## config.mk

```make
export PLATFORM = ihp-sg13g2
export DESIGN_NAME = chunked_addsub
export DESIGN_NICKNAME = d
export VERILOG_FILES = /design/src/rtl/adder_pkg.sv /design/src/rtl/chunk_adder.sv /design/src/rtl/chunked_addsub.sv
export SDC_FILE = /design/constraint.sdc
export NUM_CORES = 1
export LEC_CHECK = 0
export BUFFER_PORTS_ARGS = -buffer_cell sg13g2_buf_4
export CAP_MARGIN = 10
export CORE_MARGIN = 20
export CORE_UTILIZATION = 35
export DETAILED_ROUTE_END_ITERATION = 10
export SKIP_LAST_GASP = 1
export SLEW_MARGIN = 30
export SYNTH_ARGS = -nofsm -noshare
export SYNTH_HDL_FRONTEND = slang
export SYNTH_SLANG_ARGS = --single-unit
export TNS_END_PERCENT = 10
```

## constraint.sdc

```tcl
create_clock -name clk -period 3.69 [get_ports clk]
set_input_delay 0.9225 -clock clk [delete_from_list [all_inputs] [get_ports clk]]
set_output_delay 0.9225 -clock clk [all_outputs]
set_load 0.02 [all_outputs]
```

## src/rtl/adder_pkg.sv

```systemverilog
// Shared types and helpers for the chunked add/subtract unit.
//   state_t    : control FSM states
//   flags_t    : NZCV-style condition flags
//   num_chunks : number of CHUNK-bit slices needed to cover WIDTH bits
package adder_pkg;

  typedef enum logic [1:0] {
    IDLE,
    RUN,
    DONE
  } state_t;

  typedef struct packed {
    logic carry;
    logic overflow;
    logic zero;
    logic negative;
  } flags_t;

  function automatic int unsigned num_chunks(input int unsigned width,
                                             input int unsigned chunk);
    return (width + chunk - 1) / chunk;
  endfunction

endpackage

```

## src/rtl/chunk_adder.sv

```systemverilog
// CHUNK-bit combinational ripple-carry adder.
//   a, b : operand slices
//   cin  : carry in
//   sum  : a + b + cin, low CHUNK bits
//   cout : carry out of bit CHUNK-1
module chunk_adder #(
  parameter int unsigned CHUNK = 4
) (
  input  logic [CHUNK-1:0] a,
  input  logic [CHUNK-1:0] b,
  input  logic             cin,
  output logic [CHUNK-1:0] sum,
  output logic             cout
);

  always_comb begin
    logic c;
    c   = cin;
    sum = '0;
    for (int i = 0; i < CHUNK; i++) begin
      sum[i] = a[i] ^ b[i] ^ c;
      c      = (a[i] & b[i]) | (c & (a[i] ^ b[i]));
    end
    cout = c;
  end

endmodule

```

## src/rtl/chunked_addsub.sv

```systemverilog
// Multi-cycle add/subtract unit: processes CHUNK bits per clock through a registered
// carry, with valid/ready handshakes on both sides and NZCV-style flags.
//   clk, rst             : clock, synchronous active-high reset
//   in_valid / in_ready  : operand handshake (src1, src2, sub)
//   out_valid / out_ready: result handshake (result, carry, overflow, zero, negative)
module chunked_addsub
  import adder_pkg::*;
#(
  parameter int unsigned WIDTH = 11,
  parameter int unsigned CHUNK = 4
) (
  input  logic             clk,
  input  logic             rst,
  input  logic             in_valid,
  output logic             in_ready,
  input  logic [WIDTH-1:0] src1,
  input  logic [WIDTH-1:0] src2,
  input  logic             sub,
  output logic             out_valid,
  input  logic             out_ready,
  output logic [WIDTH-1:0] result,
  output logic             carry,
  output logic             overflow,
  output logic             zero,
  output logic             negative
);

  localparam int unsigned NCH   = num_chunks(WIDTH, CHUNK);
  localparam int unsigned IDXW  = (NCH > 1) ? $clog2(NCH) : 1;
  localparam int unsigned WBITS = $clog2(WIDTH);
  // Number of valid bits in the final (possibly partial) chunk.
  localparam int unsigned LASTW = WIDTH - (NCH - 1) * CHUNK;
  localparam logic [IDXW-1:0] LAST_IDX = IDXW'(NCH - 1);

  state_t            state_q;
  logic [WIDTH-1:0]  a_q;
  logic [WIDTH-1:0]  b_q;        // already inverted for subtract
  logic              cy_q;
  logic [IDXW-1:0]   idx_q;
  logic [WIDTH-1:0]  result_q;
  flags_t            flags_q;

  logic [CHUNK-1:0]  a_chunk;
  logic [CHUNK-1:0]  b_chunk;
  logic [CHUNK-1:0]  sum;
  logic              cout;
  logic [WIDTH-1:0]  result_next;
  logic              final_carry;
  flags_t            flags_next;

  // Slice the current chunk; bits beyond WIDTH in a partial chunk read as zero.
  always_comb begin
    int base;
    base    = int'(idx_q) * int'(CHUNK);
    a_chunk = '0;
    b_chunk = '0;
    for (int i = 0; i < CHUNK; i++) begin
      if (base + i < int'(WIDTH)) begin
        a_chunk[i] = a_q[WBITS'(base + i)];
        b_chunk[i] = b_q[WBITS'(base + i)];
      end
    end
  end

  chunk_adder #(
    .CHUNK (CHUNK)
  ) u_chunk_adder (
    .a    (a_chunk),
    .b    (b_chunk),
    .cin  (cy_q),
    .sum  (sum),
    .cout (cout)
  );

  // Merge the chunk sum into the result and derive flags from the completed value.
  always_comb begin
    int base;
    base        = int'(idx_q) * int'(CHUNK);
    result_next = result_q;
    for (int i = 0; i < CHUNK; i++) begin
      if (base + i < int'(WIDTH)) begin
        result_next[WBITS'(base + i)] = sum[i];
      end
    end
    // Padding bits are zero, so the carry out of the MSB lands in sum[LASTW]
    // when the last chunk is partial.
    final_carry = cout;
    for (int i = 0; i < CHUNK; i++) begin
      if (i == int'(LASTW)) begin
        final_carry = sum[i];
      end
    end
    flags_next.carry    = final_carry;
    flags_next.overflow = (a_q[WIDTH-1] == b_q[WIDTH-1]) &&
                          (result_next[WIDTH-1] != a_q[WIDTH-1]);
    flags_next.zero     = ~|result_next;
    flags_next.negative = result_next[WIDTH-1];
  end

  always_ff @(posedge clk) begin
    if (rst) begin
      state_q  <= IDLE;
      a_q      <= '0;
      b_q      <= '0;
      cy_q     <= 1'b0;
      idx_q    <= '0;
      result_q <= '0;
      flags_q  <= '0;
    end else begin
      unique case (state_q)
        IDLE: begin
          if (in_valid) begin
            a_q     <= src1;
            b_q     <= sub ? ~src2 : src2;
            cy_q    <= sub;
            idx_q   <= '0;
            state_q <= RUN;
          end
        end
        RUN: begin
          result_q <= result_next;
          cy_q     <= cout;
          idx_q    <= idx_q + IDXW'(1);
          if (idx_q == LAST_IDX) begin
            flags_q <= flags_next;
            idx_q   <= '0;
            state_q <= DONE;
          end
        end
        DONE: begin
          if (out_ready) begin
            state_q <= IDLE;
          end
        end
        default: state_q <= IDLE;
      endcase
    end
  end

  assign in_ready  = (state_q == IDLE);
  assign out_valid = (state_q == DONE);
  assign result    = result_q;
  assign carry     = flags_q.carry;
  assign overflow  = flags_q.overflow;
  assign zero      = flags_q.zero;
  assign negative  = flags_q.negative;

endmodule

```

==> summary.md, run 1 <==
| Metric | Value |
|---|---|
| Final Cell Area | 4800 um2 |
| Max Slew Vio Count | 0 |
| Top-Level Pins | 44 |
| TritonRoute pass-1 iters | 4 |
| Largest net degree at the start of global routing | 9 |
| Worst Skew | 0.00455 ns |
| CTS HTree Levels | 3 |
| Number of synthesized register bits | 38 |
| Critical path type | register to register |
| Layout cell share with drive strength beyond 1 | 15.5% |
| Synth cell types | 27 |
| Critical Path Source | idx_q[0]$_SDFFE_PP0P_ |
| Max cap viols | 0 |
| Global placement routability congestion | 0.491 |
| Required @ worst endpoint | 3.81 ns |
| Cell with the most instances after synthesis | dfrbpq_1 |
| Worst path most repeated cell | buf_1 |
| CTS tree | built |
| Slowest cell delay on critical path | 0.28 ns |
| Proportion of netlist area held by the largest area contributor | 47.4% |
| Post-CTS setup buffers | 0 |
| HPWL after detailed placement | 6.16 mm |
| Post-CTS sizing | 0 |
| Inst Count DP | 324 |
| Reg clk slew, reported paths | 0.04 ns |
| Max-slew headroom | 86.1% |
| LEAKAGE | 391 nW |
| Critical path endpoint category | register |
| Period utilization | 47.5% |
| Grt total ovfl | 0 |
| Most common library cells after synthesis | 38 x dfrbpq_1, 36 x nor2_1, 32 x a21oi_1, 30 x nand2_1, 16 x nor3_1 |
| Worst Hold Launch | overflow$_SDFFE_PP0P_ |
| Die Y | 146 um |
| Run status | finished clean |
| Max Buffers Root-to-Sink | 2 |
| GR Util All Layers | 5.16% |
| Initial antenna violation count | 0 |
| Register area share after synthesis | 47.4% |
| CTS root buffer | buf_4 |
| Critical path's top delay family | simple AND/OR/NAND/NOR gates |
| Post-route ant nets | 0 |
| R2r setup slk | 1.94 ns |
| Buffers & Inverters on Critical Path | 3 |
| Yosys warnings | 1 |
| Residual DRC count | 0 |
| Peak supply drop | 0.00227 V |
| CTS hold repair buffers | 0 |
| Num tapcells | 0 |
| Vias in the first global route | 1,935 |
| Critical path launch point type | register |
| Syn Inst Count | 249 |
| Initial Util | 36.5% |
| Worst hold path class | register to register |
| Die area | 21,300 um2 |
| First-pass GRT wire length | 12.0 mm |
| Area post-placement | 4660 um2 |
| Core Region | 10,800 um2 |
| # rows | 27 |
| Final worst-path setup slack | 1.94 ns |
| Port bufs | 39 |
| Mean Syn Cell Area | 15.8 um2 |
| Main flop type after synthesis | dfrbpq_1 |
| Final core occ | 44.6% |
| Reg2reg start | idx_q[0]$_SDFFE_PP0P_ |
| Total number of vias | 1,789 |
| Die Wd | 146 um |
| Clock sink total | 38 |
| Minimum clock period | 1.75 ns |
| Mapped Area | 3930 um2 |
| Yosys top cell by area | dfrbpq_1 |
| Crit path max-delay cell type | a221oi_1 |
| Pin slew with the least headroom to its limit | 0.348 ns |
| Final setup vio count | 0 |
| Antenna cell count | 0 |
| Top cells by area, synth | dfrbpq_1 47%, a21oi_1 7.4%, nor2_1 6.6% |
| Aggregate negative setup slack | 0 ns |
| Fin nets | 362 |
| Cts bufs inserted | 9 |
| Total Wirelength | 7.64 mm |
| Worst skew pair latency | 0.23 ns |
| F_max | 570 MHz |
| WP data arrival | 1.87 ns |
| WL/cell | 22.8 um |
| RSZ-0062 raised after global routing | false |
| Dpl ws | 1.90 ns |
| Iteration-0 DRC count of the detailed router | 56 |
| Count of non-filler cells in the finished layout | 335 |
| Power density cells | 188 nW/um2 |
| Worst-path maximum fanout | 8 |
| CP Cell Sequence | buf_1 > buf_1 > nor2b_2 > buf_1 > a22oi_1 > a221oi_1 > or3_1 > and4_1 > nor3_2 |
| Area growth, synth to finish | 22.3% |
| Pins over their fanout limit | 0 |
| Final hold vios | 0 |
| Drt via density | 5.34 |
==> where the power goes <==
part / internal [mW] / switching, mW
Sequential: 0.586 / 0.0128
Clock: 0.0909 / 0.0956
Combinational: 0.0557 / 0.0638
==> layout make-up <==
type | instances | area, um2
sequential | 38 | 1860
multi-input combinational | 184 | 1790
clock buffer | 9 | 131
inverter | 6 | 32.7
clock inverter | 2 | 10.9
timing repair buffer | 54 | 675
tie | 42 | 305
fill | 679 | 5970
==> per-layer routing <==
layer   wire length, um  share of wire (%)  vias to the layer above  GRT usage [%]
Metal1                -                  -                      992              -
Metal3             3330                 44                       14           8.09
Metal4               56               0.73                        0              0
Metal5                0                  0                        -              0
Metal2             4260                 56                      783           13.2
==> worst paths after layout <==
path	end	depth (start not counted)
setup / recovery	result[3]$_SDFFE_PP0P_	9
hold reg to reg	overflow$_SDFFE_PP0P_	2
hold / removal	overflow$_SDFFE_PP0P_	2
setup reg to reg	result[3]$_SDFFE_PP0P_	9
==> stage by stage <==
step	total power [mW]	hold WS, ns
2_1_floorplan	0.686	0.277
3_3_place_gp	0.722	0.296
3_5_place_dp	0.725	0.301
4_1_cts	0.915	0.313
5_1_grt	0.943	0.326
6_report	0.905	0.305
==> state kept, by name (all words and copies together), names as in the netlist <==
register	cells
idx_q	2
state_q	2
overflow	1
cy_q	1
b_q	11
zero	1
result	8
a_q	11
carry	1
==> worst register-to-register path: stages, from the launching register on <==
cell and delay [ns]:
dfrbpq_1 0.23, buf_1 0.14, buf_1 0.17, nor2b_2 0.08, buf_1 0.16, a22oi_1 0.14, a221oi_1 0.28, or3_1 0.22
and4_1 0.19, nor3_2 0.04
==> cell usage in the layout, fill, tap and decap left out, types with 5 or more instances in the layout <==
| master | n |
|---|---|
| dfrbpq_1 | 38 |
| nand3_1 | 5 |
| buf_1 | 15 |
| nor2b_1 | 8 |
| a21oi_1 | 32 |
| mux2_1 | 8 |
| xnor2_1 | 6 |
| nand2_1 | 30 |
| inv_1 | 8 |
| nor2_1 | 36 |
| buf_4 | 48 |
| xor2_1 | 13 |
| nor3_1 | 16 |
| tiehi | 38 |
| o21ai_1 | 9 |
==> cells by family (layout without fill, tap and decap cells) <==
logic type	Yosys count	after routing	synth area share [%]
compound gates	47	47	11.3
simple gates	110	110	23.5
flops	38	38	47.4
xor+xnor	19	19	7.02
other cells	2	42	0.369
buf+inv	25	71	6.74
mux	8	8	3.69
No activity file was read; power rests on OpenSTA's default activity.
==> run 2, diff against run 1 <==
ABC_AREA = 1   (was unset)
clock period = 1.6 ns   (was 3.69 ns; I/O delays follow)
==> summary.md, run 2 <==
| Metric | Value |
|---|---|
| Main flop type after synthesis | dfrbpq_1 |
| Port bufs | 39 |
| Vias in the first global route | 1,837 |
| Yosys top cell by area | dfrbpq_1 |
| Total Wirelength | 6.87 mm |
| Max cap viols | 0 |
| WP data arrival | 1.50 ns |
| Initial antenna violation count | 0 |
| Worst-path maximum fanout | 6 |
| Final hold vios | 0 |
| Sw Pwr | 0.397 mW |
| Iteration-0 DRC count of the detailed router | 68 |
| Number of synthesized register bits | 38 |
| Syn Inst Count | 240 |
| Fin nets | 360 |
| CTS tree | built |
| Post-route ant nets | 0 |
| Clock network fraction of design power | 20.2% |
| CP Cell Sequence | nor2_2 > buf_1 > nand2_1 > nand3_1 > xor2_1 > nand2_1 > nand2_2 > nand2_2 > nand2_2 > xnor2_1 > a21oi_1 |
| Worst hold path class | register to register |
| Initial Util | 36.3% |
| Layout cell share with drive strength beyond 1 | 16.8% |
| Power density cells | 453 nW/um2 |
| Cts bufs inserted | 9 |
| Register area share after synthesis | 51.8% |
| Hold path cells | 2 |
| First-pass GRT wire length | 11.1 mm |
| Die Wd | 141 um |
| Net Sw Frac | 19.0% |
| Die area | 20,000 um2 |
| Max-slew headroom | 88.4% |
| Top-Level Pins | 44 |
| Buffers & Inverters on Critical Path | 1 |
| Metal2 wire length | 3.48 mm |
| Mapped Area | 3590 um2 |
| R2r setup slk | 0.20 ns |
| Drt via density | 5.16 |
| GR Util All Layers | 5.07% |
| RSZ-0062 raised after global routing | false |
| # rows | 26 |
| FILL cells | 628 |
| Area growth, synth to finish | 28.4% |
| Metal3 WL post-DR | 3.27 mm |
| Final core occ | 46.6% |
| Post-CTS setup buffers | 0 |
| Crit path max-delay cell type | dfrbpq_1 |
| Most common cell after layout, fill and taps aside | buf_4 |
| Max Buffers Root-to-Sink | 2 |
| Logic pwr share | 13.1% |
| Worst skew pair latency | 0.23 ns |
| CTS HTree Levels | 3 |
| Period utilization | 87.5% |
| Minimum clock period | 1.40 ns |
| Worst Skew | 0.00418 ns |
| CTS hold repair buffers | 0 |
| Commonest non-fill, non-tap cells in the layout | 48 x buf_4, 38 x a21oi_1, 38 x dfrbpq_1, 38 x tiehi, 36 x o21ai_1 |
| Worst path most repeated cell | nand2_2 |
| FF-to-FF path depth | 11 |
| TritonRoute pass-1 iters | 4 |
| Clock sink total | 38 |
| Run status | finished clean |
| Grt total ovfl | 0 |
| HPWL after detailed placement | 5.53 mm |
| Reg clk slew, reported paths | 0.04 ns |
| Pin slew with the least headroom to its limit | 0.291 ns |
| Critical path's top delay family | simple AND/OR/NAND/NOR gates |
| Critical path type | register to register |
| Worst Hold Launch | a_q[7]$_SDFFE_PP0P_ |
| Yosys warnings | 1 |
| CTS root buffer | buf_4 |
| Residual DRC count | 0 |
| Synth cell types | 20 |
| Total number of vias | 1,718 |
| Pint | 1.69 mW |
| R2r endpoint | result[7]$_SDFFE_PP0P_ |
| Required @ worst endpoint | 1.70 ns |
| Die Y | 141 um |
| WL/cell | 20.6 um |
| F_max | 714 MHz |
| Reg2reg start | idx_q[0]$_SDFFE_PP0P_ |
| LEAKAGE | 346 nW |
| Slowest cell delay on critical path | 0.24 ns |
| Hold Crit Endpoint | a_q[7]$_SDFFE_PP0P_ |
| Post-CTS sizing | 0 |
| Antenna cell count | 0 |
| Sequential share of power | 66.7% |
| Critical path endpoint category | register |
| Final setup vio count | 0 |
| Pins over their fanout limit | 0 |
| Proportion of netlist area held by the largest area contributor | 51.8% |
| Critical path launch point type | register |
| Peak supply drop | 0.00361 V |
| Max Slew Vio Count | 0 |
| Global placement routability congestion | 0.491 |
| Mean Syn Cell Area | 15.0 um2 |
| Num tapcells | 0 |
| Largest net degree at the start of global routing | 9 |
| Core Region | 9910 um2 |
| Most common library cells after synthesis | 38 x a21oi_1, 38 x dfrbpq_1, 36 x o21ai_1, 32 x inv_1, 22 x nand2_1 |
| Top cells by area, synth | dfrbpq_1 52%, a21oi_1 9.6%, o21ai_1 9.1% |
| Aggregate negative setup slack | 0 ns |
| DR WL Metal4 | 118 um |
run 2: worst max path at each step:
stage / from / to / slack, ns / depth (start not counted)
3_3_place_gp: idx_q[0]$_SDFFE_PP0P_ / carry$_SDFFE_PP0P_ / 0.28 / 11
6_report: idx_q[0]$_SDFFE_PP0P_ / result[7]$_SDFFE_PP0P_ / 0.20 / 11
4_1_cts: idx_q[0]$_SDFFE_PP0P_ / result[3]$_SDFFE_PP0P_ / 0.20 / 11
3_5_place_dp: idx_q[0]$_SDFFE_PP0P_ / result[3]$_SDFFE_PP0P_ / 0.21 / 11
2_1_floorplan: idx_q[0]$_SDFFE_PP0P_ / result[3]$_SDFFE_PP0P_ / 0.44 / 11
5_1_grt: idx_q[0]$_SDFFE_PP0P_ / result[3]$_SDFFE_PP0P_ / 0.06 / 10
run 2: area by class of cell:
type,instances,area [um2],area share (%)
tie cells,42,305,6.61
clock inverters,2,10.9,0.236
multi-input cells,153,1430,31.1
repair buffers,56,691,15.0
clock buffers,9,131,2.83
inverters,33,181,3.93
flip-flops and latches,38,1860,40.3
run 2: worst reg2reg max path, stage delays in order, from the launching register on:
cell and delay, ns:
dfrbpq_1 0.24, nor2_2 0.15, buf_1 0.16, nand2_1 0.07, nand3_1 0.07, xor2_1 0.15
nand2_1 0.09, nand2_2 0.05, nand2_2 0.05, nand2_2 0.04, xnor2_1 0.13, a21oi_1 0.10
run 2: cells by family (layout without fill, tap and decap cells):
group	count (synthesis)	in the layout	share of synthesized area, %
buffers and inverters	47	100	7.88
flip-flops	38	38	51.8
XOR/XNOR	17	17	6.87
other	2	42	0.404
AO/OA/AOI/OAI	77	77	19.6
AND/OR/NAND/NOR	59	59	13.4
run 2: layer usage:
layer   vias to the layer above  GRT usage [%]  part of all wire (%)
Metal3                       18           8.38                    48
Metal1                      952              -                     -
Metal5                        -              0                     0
Metal4                        0              0                   1.7
Metal2                      748           12.4                    51
run 2: power groups by stage:
stage | clock, mW | sequential (mW) | combinational [mW]
after floorplan | 0 | 1.41 | 0.165
after global placement | 0 | 1.41 | 0.270
after detailed placement | 0 | 1.41 | 0.273
after CTS | 0.439 | 1.39 | 0.274
after global routing | 0.471 | 1.40 | 0.306
final | 0.423 | 1.39 | 0.273
run 2: per-stage QoR:
stage / cell area, um2 / hold slack (ns) / power, mW / std cells / setup slack (ns)
after floorplan: 3880 / 0.266 / 1.57 / 280 / 0.439
after global placement: 4470 / 0.280 / 1.68 / 322 / 0.281
after detailed placement: 4470 / 0.284 / 1.68 / 322 / 0.209
after CTS: 4610 / 0.296 / 2.11 / 333 / 0.200
after global routing: 4610 / 0.313 / 2.18 / 333 / 0.0649
final: 4610 / 0.294 / 2.09 / 333 / 0.200
